### src/rtl/alu_pkg.sv
// Shared definitions for the ALU issue controller: op codes, width and FSM encoding.
package alu_pkg;

   localparam int DATA_W = 4;

   localparam logic [2:0] OP_ADD = 3'b000;
   localparam logic [2:0] OP_SUB = 3'b001;
   localparam logic [2:0] OP_AND = 3'b010;
   localparam logic [2:0] OP_OR  = 3'b011;
   localparam logic [2:0] OP_XOR = 3'b100;
   localparam logic [2:0] OP_NOT = 3'b101;
   localparam logic [2:0] OP_SHL = 3'b110;
   localparam logic [2:0] OP_SHR = 3'b111;

   typedef enum logic [1:0] {
      IDLE = 2'd0,
      EXEC = 2'd1,
      DONE = 2'd2
   } state_t;

   // Logic ops leave the carry flag alone; arithmetic and shifts produce one.
   function automatic logic op_sets_carry(input logic [2:0] op);
      return (op == OP_ADD) || (op == OP_SUB) || (op == OP_SHL) || (op == OP_SHR);
   endfunction

endpackage

### src/rtl/alu_regfile.sv
// Small register file: one synchronous write port, two operand read ports and a debug read port.
module alu_regfile #(
   parameter int DATA_W = 4,
   parameter int NREGS  = 4,
   parameter int ADDR_W = 2
) (
   input  logic              clk,
   input  logic              rst,
   input  logic              we,
   input  logic [ADDR_W-1:0] waddr,
   input  logic [DATA_W-1:0] wdata,
   input  logic [ADDR_W-1:0] raddr_a,
   output logic [DATA_W-1:0] rdata_a,
   input  logic [ADDR_W-1:0] raddr_b,
   output logic [DATA_W-1:0] rdata_b,
   input  logic [ADDR_W-1:0] dbg_addr,
   output logic [DATA_W-1:0] dbg_data
);

   logic [NREGS-1:0][DATA_W-1:0] rf;

   always_ff @(posedge clk) begin
      if (rst)
         rf <= '0;
      else if (we)
         rf[waddr] <= wdata;
   end

   assign rdata_a  = rf[raddr_a];
   assign rdata_b  = rf[raddr_b];
   assign dbg_data = rf[dbg_addr];

endmodule

### src/rtl/alu_issue_ctrl.sv
// Issue/write-back controller for the 4-bit ALU: accept a command, drive registered
// operands for one cycle, then write the result back and update carry/zero flags.
module alu_issue_ctrl #(
   parameter int DATA_W = 4,
   parameter int NREGS  = 4,
   parameter int ADDR_W = 2
) (
   input  logic              clk,
   input  logic              rst,
   input  logic              cmd_valid,
   output logic              cmd_ready,
   input  logic [2:0]        cmd_op,
   input  logic [ADDR_W-1:0] cmd_dst,
   input  logic [ADDR_W-1:0] cmd_src_a,
   input  logic [ADDR_W-1:0] cmd_src_b,
   input  logic              cmd_use_imm,
   input  logic [DATA_W-1:0] cmd_imm,
   output logic [DATA_W-1:0] alu_a,
   output logic [DATA_W-1:0] alu_b,
   output logic [2:0]        alu_op,
   input  logic [DATA_W-1:0] alu_result,
   input  logic              alu_carry,
   output logic              done,
   output logic              carry_flag,
   output logic              zero_flag,
   input  logic [ADDR_W-1:0] dbg_addr,
   output logic [DATA_W-1:0] dbg_data
);

   import alu_pkg::*;

   state_t            state_q, state_d;
   logic [ADDR_W-1:0] dst_q;
   logic [DATA_W-1:0] rd_a, rd_b;
   logic              accept, wb;

   alu_regfile #(
      .DATA_W(DATA_W),
      .NREGS (NREGS),
      .ADDR_W(ADDR_W)
   ) u_rf (
      .clk     (clk),
      .rst     (rst),
      .we      (wb),
      .waddr   (dst_q),
      .wdata   (alu_result),
      .raddr_a (cmd_src_a),
      .rdata_a (rd_a),
      .raddr_b (cmd_src_b),
      .rdata_b (rd_b),
      .dbg_addr(dbg_addr),
      .dbg_data(dbg_data)
   );

   always_comb begin
      state_d   = state_q;
      cmd_ready = 1'b0;
      done      = 1'b0;
      accept    = 1'b0;
      wb        = 1'b0;
      case (state_q)
         IDLE: begin
            cmd_ready = 1'b1;
            if (cmd_valid) begin
               accept  = 1'b1;
               state_d = EXEC;
            end
         end
         EXEC: begin
            wb      = 1'b1;
            state_d = DONE;
         end
         DONE: begin
            done    = 1'b1;
            state_d = IDLE;
         end
         default: state_d = IDLE;
      endcase
   end

   // Operands are sampled at accept, so src == dst sees the pre-write-back value.
   always_ff @(posedge clk) begin
      if (rst) begin
         state_q    <= IDLE;
         alu_a      <= '0;
         alu_b      <= '0;
         alu_op     <= '0;
         dst_q      <= '0;
         carry_flag <= 1'b0;
         zero_flag  <= 1'b0;
      end else begin
         state_q <= state_d;
         if (accept) begin
            alu_a  <= rd_a;
            alu_b  <= cmd_use_imm ? cmd_imm : rd_b;
            alu_op <= cmd_op;
            dst_q  <= cmd_dst;
         end
         if (wb) begin
            zero_flag <= (alu_result == '0);
            if (op_sets_carry(alu_op))
               carry_flag <= alu_carry;
         end
      end
   end

endmodule

### config.mk
export PLATFORM = asap7
export DESIGN_NAME = alu_issue_ctrl
export DESIGN_NICKNAME = d
export VERILOG_FILES = /design/src/rtl/alu_pkg.sv /design/src/rtl/alu_regfile.sv /design/src/rtl/alu_issue_ctrl.sv
export SDC_FILE = /design/constraint.sdc
export NUM_CORES = 1
export LEC_CHECK = 0
export BUFFER_PORTS_ARGS = -buffer_cell BUFx4_ASAP7_75t_R
export CAP_MARGIN = 0
export CORE_UTILIZATION = 56
export CORNER = WC
export CTS_CLUSTER_DIAMETER = 10
export DETAILED_ROUTE_END_ITERATION = 12
export PLACE_DENSITY = 0.82
export SLEW_MARGIN = 40
export SYNTH_ARGS = -nofsm -noshare
export SYNTH_HDL_FRONTEND = slang
export SYNTH_SLANG_ARGS = --single-unit
### constraint.sdc
# times in ps, capacitances in fF
create_clock -name clk -period 500 [get_ports clk]
set_clock_uncertainty 20 [all_clocks]
set_input_delay 25 -clock clk [delete_from_list [all_inputs] [get_ports clk]]
set_output_delay 25 -clock clk [all_outputs]
set_load 5 [all_outputs]
==> impl_metrics.toml, run 1 <==
[worst_setup_path]
reg2reg_slack_ps = 119
rr_endpoint = "alu_a[0]$_SDFFE_PP0P_"
crit_required_ps = 455
criticalPathCategory = "reg2out"
worstPathMaxFanout = 4
r2r.worst_path.cells = 4
start_kind = "flip-flop"
cp-endpoint = "dbg_data[3]"
r2r_start = "state_q[0]$_SDFFE_PP0P_"
cp_slowest_cell = "DFFHQNx1"
path_cells = "NAND2x1 -> OA211x2 -> AO21x1 -> BUFx4"
path_buf_inv = 1
cp-end-kind = "primary output"
critPathTopFamily = "flip-flops"
cp_slowest_stage_delay_ps = 114
arrival_ps = 350
cp.depth = 4
startpoint = "u_rf.rf[11]$_SDFFE_PP0P_"

[route]
drc_errors = 0
drt_iter0_drc = 52
viasPerCell = 6.357
drt_wl_total_um = 515
firstDrtPassIters = 4
ant_nets = 0
vias = 2028
wire_per_inst_um = 1.614

[global_route]
grt_first_pass_wirelength_um = 861
track_usage = 0.07802
grt_pass1_vias = 1944
grt_overflow_total = 0
grt_max_degree = 33

[yosys]
syn-num-nets = 270
synth.ff_latch_count = 33
syn_avg_cell_area_sq_um = 0.1160
ys_seq_area_frac = 0.3373
synth_area_sq_um = 28.53
ys_types = 20
yosysWarnings = 1
synthCells = 246

[timing]
min_period_ps = 395.3
tns_ps = 0
rsz0062_at_grt = "no"
setup_ws_ps = 104.7
finalMaxSlewViolations = 0
clock.fmax_mhz = 2530
hold_viol_final = 0
fin_crit_sh = 0.7905
slew_headroom = 0.5630
tightest_slew_ps = 139.8
final-setup-viol-count = 0

[floorplanning]
design.portCount = 43
initial_core_util = 0.5746
die_area_sq_um = 83.50
fp.dieH_um = 9.138
core_region_area_sq_um = 49.66
dieWidth_um = 9.138
rows = 26

[place]
hpwl_um = 384.4
gp_congestion = 0.5116
dp_slack_ps = 124.6
io_buffer_count = 42

[clocking]
clock_sinks = 33
clkTransAtPathRegs_ps = 47
clock_latency_ps = 76
ctsHoldBuffers = 14
h-tree-depth = 2
cts_root_buf = "BUFx2"
cts_tree = "built"
clockBufferDepth = 2
numCtsBuffers = 5
post_cts_resized = 0
postCtsSetupBuffers = 0

[power_and_ir_drop]
p_clk_frac = 0.234
vdd_drop_max_mv = 0.8818
p_int_mw = 0.09706
p_switching_mw = 0.03919
total_power_mw = 0.1367
switching_share = 0.2868
p_comb_frac = 0.264
p_per_area_nw_per_um2 = 4249
pwr-share-seq = 0.502
power.leakage_nw = 422.3

[cells_and_area]
mostFrequentLayoutCells = "BUFx4 (42), OA211x2 (38), DFFHQNx1 (33)"
antenna_cells = 0
area_growth_syn_to_layout_pct = 12.72
fin_nets = 290
layout.cells.most_common = "BUFx4"
final_layout_size_suffix_gt1_frac = 0.4157

[flow_run]
maxCapViolCount = 0

[worst_hold_path]
hold_path_class = "in2reg"
hold_start = "cmd_valid"

[outcome]
status = "completed"
## how the worst min path moves through the flow
stage                                          to  slack (ps)  cells past startpoint
after floorplan            zero_flag$_SDFFE_PP0P_          -4                      1
after global routing      state_q[0]$_SDFFE_PP0P_           3                      3
final                     state_q[0]$_SDFFE_PP0P_           6                      3
after global placement     zero_flag$_SDFFE_PP0P_          30                      2
after CTS                 state_q[0]$_SDFFE_PP0P_           4                      3
after detailed placement   zero_flag$_SDFFE_PP0P_          32                      2
## synthesized netlist by cell type, drive strengths merged
master  number  share of area
BUF         43           0.13
OA211       38           0.16
DFFHQN      33           0.34
INV         33          0.051
AO21        30          0.092
NAND2       30          0.092
NOR2        13          0.040
AND3         6          0.018
OR3          6          0.018
OR4          5          0.018
AO222        4          0.025
AND2         3          0.011
AOI21        1         0.0041
XOR2         1         0.0056
## stage by stage
stage | area [sq um] | instances | hold WS (ps) | util
floorplan | 28.53 | 246 | -3.678 | -
global placement | 30.55 | 297 | 30.41 | 0.6151
detailed placement | 30.56 | 297 | 32.05 | 0.6154
CTS | 32.16 | 319 | 3.903 | 0.6477
global route | 32.16 | 319 | 3.021 | 0.6477
finish | 32.16 | 319 | 6.187 | 0.6477
## sequential cells by signal, indices dropped and copies added (netlist names)
name,count
alu_a,4
alu_b,4
alu_op,3
carry_flag,1
dst_q,2
state_q,2
u_rf.rf,16
zero_flag,1
## cell families (layout without fill, tap and decap cells)
| family | after synthesis | after routing | share of synthesized area |
|---|---|---|---|
| buf+inv | 76 | 97 | 0.1834 |
| compound gates | 73 | 73 | 0.2759 |
| simple gates | 63 | 63 | 0.1978 |
| flops | 33 | 33 | 0.3373 |
| xor+xnor | 1 | 1 | 0.005621 |
## area by class of cell
type	instances	area, sq um
Sequential cell	33	9.623
Tap cell	52	1.516
Inverter	33	1.458
Multi-Input combinational cell	137	13.68
Clock buffer	8	0.5832
Fill cell	297	17.50
Timing Repair Buffer	56	5.307
## tightest hold or removal path: stages
cell and delay, ps:
BUFx2 23, BUFx4 49, AND3x1 31
## power by group through the flow
stage | clock [mW] | sequential [mW] | combinational, mW
after detailed placement | 0 | 0.0712 | 0.0347
after floorplan | 0 | 0.0706 | 0.0295
after CTS | 0.0322 | 0.0686 | 0.0362
final | 0.0320 | 0.0686 | 0.0361
after global placement | 0 | 0.0711 | 0.0345
after global routing | 0.0340 | 0.0688 | 0.0377
## metal layers
metal / global-route usage / part of all wire / routed length [um]
M5: 0.02953 / 0.039 / 20
M4: 0.02538 / 0.078 / 40
M7: 0 / 0 / 0
M3: 0.1516 / 0.46 / 236
M6: 0 / 0 / 0
M2: 0.1728 / 0.42 / 217
Note: power is estimated with default switching activity, not from simulation.
==> run 2: changes to the inputs <==
--- a/config.mk
+++ b/config.mk
@@ -7,11 +7,11 @@
 export LEC_CHECK = 0
 export BUFFER_PORTS_ARGS = -buffer_cell BUFx4_ASAP7_75t_R
 export CAP_MARGIN = 0
-export CORE_UTILIZATION = 56
+export CORE_UTILIZATION = 50
 export CORNER = WC
 export CTS_CLUSTER_DIAMETER = 10
 export DETAILED_ROUTE_END_ITERATION = 12
-export PLACE_DENSITY = 0.82
+export PLACE_DENSITY = 0.77
 export SLEW_MARGIN = 40
 export SYNTH_ARGS = -nofsm -noshare
 export SYNTH_HDL_FRONTEND = slang
==> constraint.sdc (replaced) <==
# times in ps, capacitances in fF
create_clock -name clk -period 360 [get_ports clk]
set_clock_uncertainty 20 [all_clocks]
set_input_delay 18 -clock clk [delete_from_list [all_inputs] [get_ports clk]]
set_output_delay 18 -clock clk [all_outputs]
set_load 5 [all_outputs]
==> impl_metrics.toml, run 2 (synthesis gave the netlist of run 1 again) <==
[flow_run]
maxCapViolCount = 0

[global_route]
grt_pass1_vias = 1974
track_usage = 0.07954
grt_max_degree = 33
grt_overflow_total = 0
grt_first_pass_wirelength_um = 910

[floorplanning]
die_area_sq_um = 91.28
initial_core_util = 0.5214
fp.dieH_um = 9.554
rows = 27
core_region_area_sq_um = 54.72
dieWidth_um = 9.554
design.portCount = 43

[worst_setup_path]
reg2reg_slack_ps = 12
start_kind = "flip-flop"
r2r_start = "state_q[0]$_SDFFE_PP0P_"
cp-end-kind = "primary output"
rr_endpoint = "u_rf.rf[5]$_SDFFE_PP0P_"
criticalPathCategory = "reg2out"
arrival_ps = 315
crit_required_ps = 322
r2r.worst_path.cells = 4
worstPathMaxFanout = 2

[clocking]
clockBufferDepth = 2
h-tree-depth = 2
cts_root_buf = "BUFx2"
clkTransAtPathRegs_ps = 50
clock_latency_ps = 77
cts_tree = "built"
clock_sinks = 33
numCtsBuffers = 5

[timing]
holdWs_ps = 5.846
tns_ps = 0
fin_crit_sh = 0.9818
slew_headroom = 0.6821
tightest_slew_ps = 101.7
clock.fmax_mhz = 2829
final-setup-viol-count = 0
setup_ws_ps = 6.541
hold_viol_final = 0
rsz0062_at_grt = "yes"
min_period_ps = 353.5
finalMaxSlewViolations = 0

[cells_and_area]
final_core_util = 0.6286
area_growth_syn_to_layout_pct = 20.54
antenna_cells = 0
design_area_sq_um = 34.39
regMostFlops = "u_rf.rf"
largest_reg_flops = 16
fin_nets = 313
layout.cells.most_common = "BUFx2"
mostFrequentLayoutCells = "BUFx2 (39), OA211x2 (38), BUFx4 (37)"
final_layout_size_suffix_gt1_frac = 0.4793
finalNonFillerCells = 344
largestRegisters = "u_rf.rf x16, alu_a x4, alu_b x4"

[route]
wire_per_inst_um = 1.648
vias = 2173
viasPerCell = 6.317
drc_errors = 0
drt_wl_total_um = 567
ant_nets = 0
firstDrtPassIters = 4
drt_iter0_drc = 74

[worst_hold_path]
hold_end = "zero_flag$_SDFFE_PP0P_"
holdPathStages = 5
hold_path_class = "in2reg"
hold_start = "rst"

[power_and_ir_drop]
power.leakage_nw = 466.1
p_clk_frac = 0.237
total_power_mw = 0.1969
p_comb_frac = 0.285
p_per_area_nw_per_um2 = 5724
vdd_drop_max_mv = 1.793
p_switching_mw = 0.05741
p_int_mw = 0.1390
pwr-share-seq = 0.478
switching_share = 0.2916

[outcome]
status = "completed"

[place]
dp_cells = 303
io_buffer_count = 42
gp_congestion = 0.5291
dp_slack_ps = 11.03
postPlaceCellArea_sq_um = 30.94
hpwl_um = 396.1
==> run 2: cell types whose count changed in the layout (fill, tap and decap cells not counted) <==
cell / before / now
BUFx2: 22 / 39
BUFx3: 0 / 3
BUFx4: 42 / 37
BUFx4f: 0 / 1
BUFx6f: 0 / 6
INVx3: 0 / 1
NAND2x1: 30 / 29
NAND2x2: 0 / 1
OR4x1: 5 / 1
OR4x2: 0 / 4
==> run 2: final cells by class <==
type,instances,area (sq um)
Sequential cell,33,9.623
Tap cell,54,1.575
Clock inverter,1,0.07290
Multi-Input combinational cell,137,13.79
Timing Repair Buffer,79,7.319
Fill cell,314,20.32
Inverter,33,1.458
Clock buffer,7,0.5540
==> run 2: power groups by stage <==
stage	registers, mW	clock network (mW)	logic, mW
6_report	0.0941	0.0466	0.0562
5_1_grt	0.0944	0.0497	0.0586
4_1_cts	0.0941	0.0472	0.0540
3_5_place_dp	0.0987	0	0.0490
3_3_place_gp	0.0986	0	0.0489
2_1_floorplan	0.0980	0	0.0409
==> run 2: worst max path at each step <==
stage / from / to / cells past startpoint
floorplan: state_q[1]$_SDFFE_PP0P_ / u_rf.rf[10]$_SDFFE_PP0P_ / 6
global placement: state_q[0]$_SDFFE_PP0P_ / alu_a[0]$_SDFFE_PP0P_ / 4
detailed placement: state_q[0]$_SDFFE_PP0P_ / alu_a[1]$_SDFFE_PP0P_ / 4
CTS: u_rf.rf[11]$_SDFFE_PP0P_ / dbg_data[3] / 4
global route: u_rf.rf[11]$_SDFFE_PP0P_ / dbg_data[3] / 4
finish: u_rf.rf[11]$_SDFFE_PP0P_ / dbg_data[3] / 4
==> run 2: timing repair <==
| action | in CTS | in global routing |
|---|---|---|
| hold buffers | 15 | 6 |
| endpoints found under the hold margin | 25 | 6 |
| endpoints found under the setup margin | 5 | 25 |
| setup buffers | 10 | 2 |
| resized for setup | 6 | 12 |
| pin swaps | 0 | 8 |
==> run 2: critical path: stages, from the launching register on <==
cell and delay [ps]:
DFFHQNx1 97, NAND2x1 17, OA211x2 54, AO21x1 39, BUFx6f 32
==> run 2: metal layers <==
metal / wire length (um) / vias to the layer above / share of wire / track usage
M4: 58 / 19 / 0.10 / 0.03032
M1: - / 892 / - / -
M2: 223 / 1140 / 0.39 / 0.1756
M5: 16 / 0 / 0.028 / 0.02015
M6: 0 / 0 / 0 / 0
M7: 0 / - / 0 / 0
M3: 269 / 122 / 0.47 / 0.1598
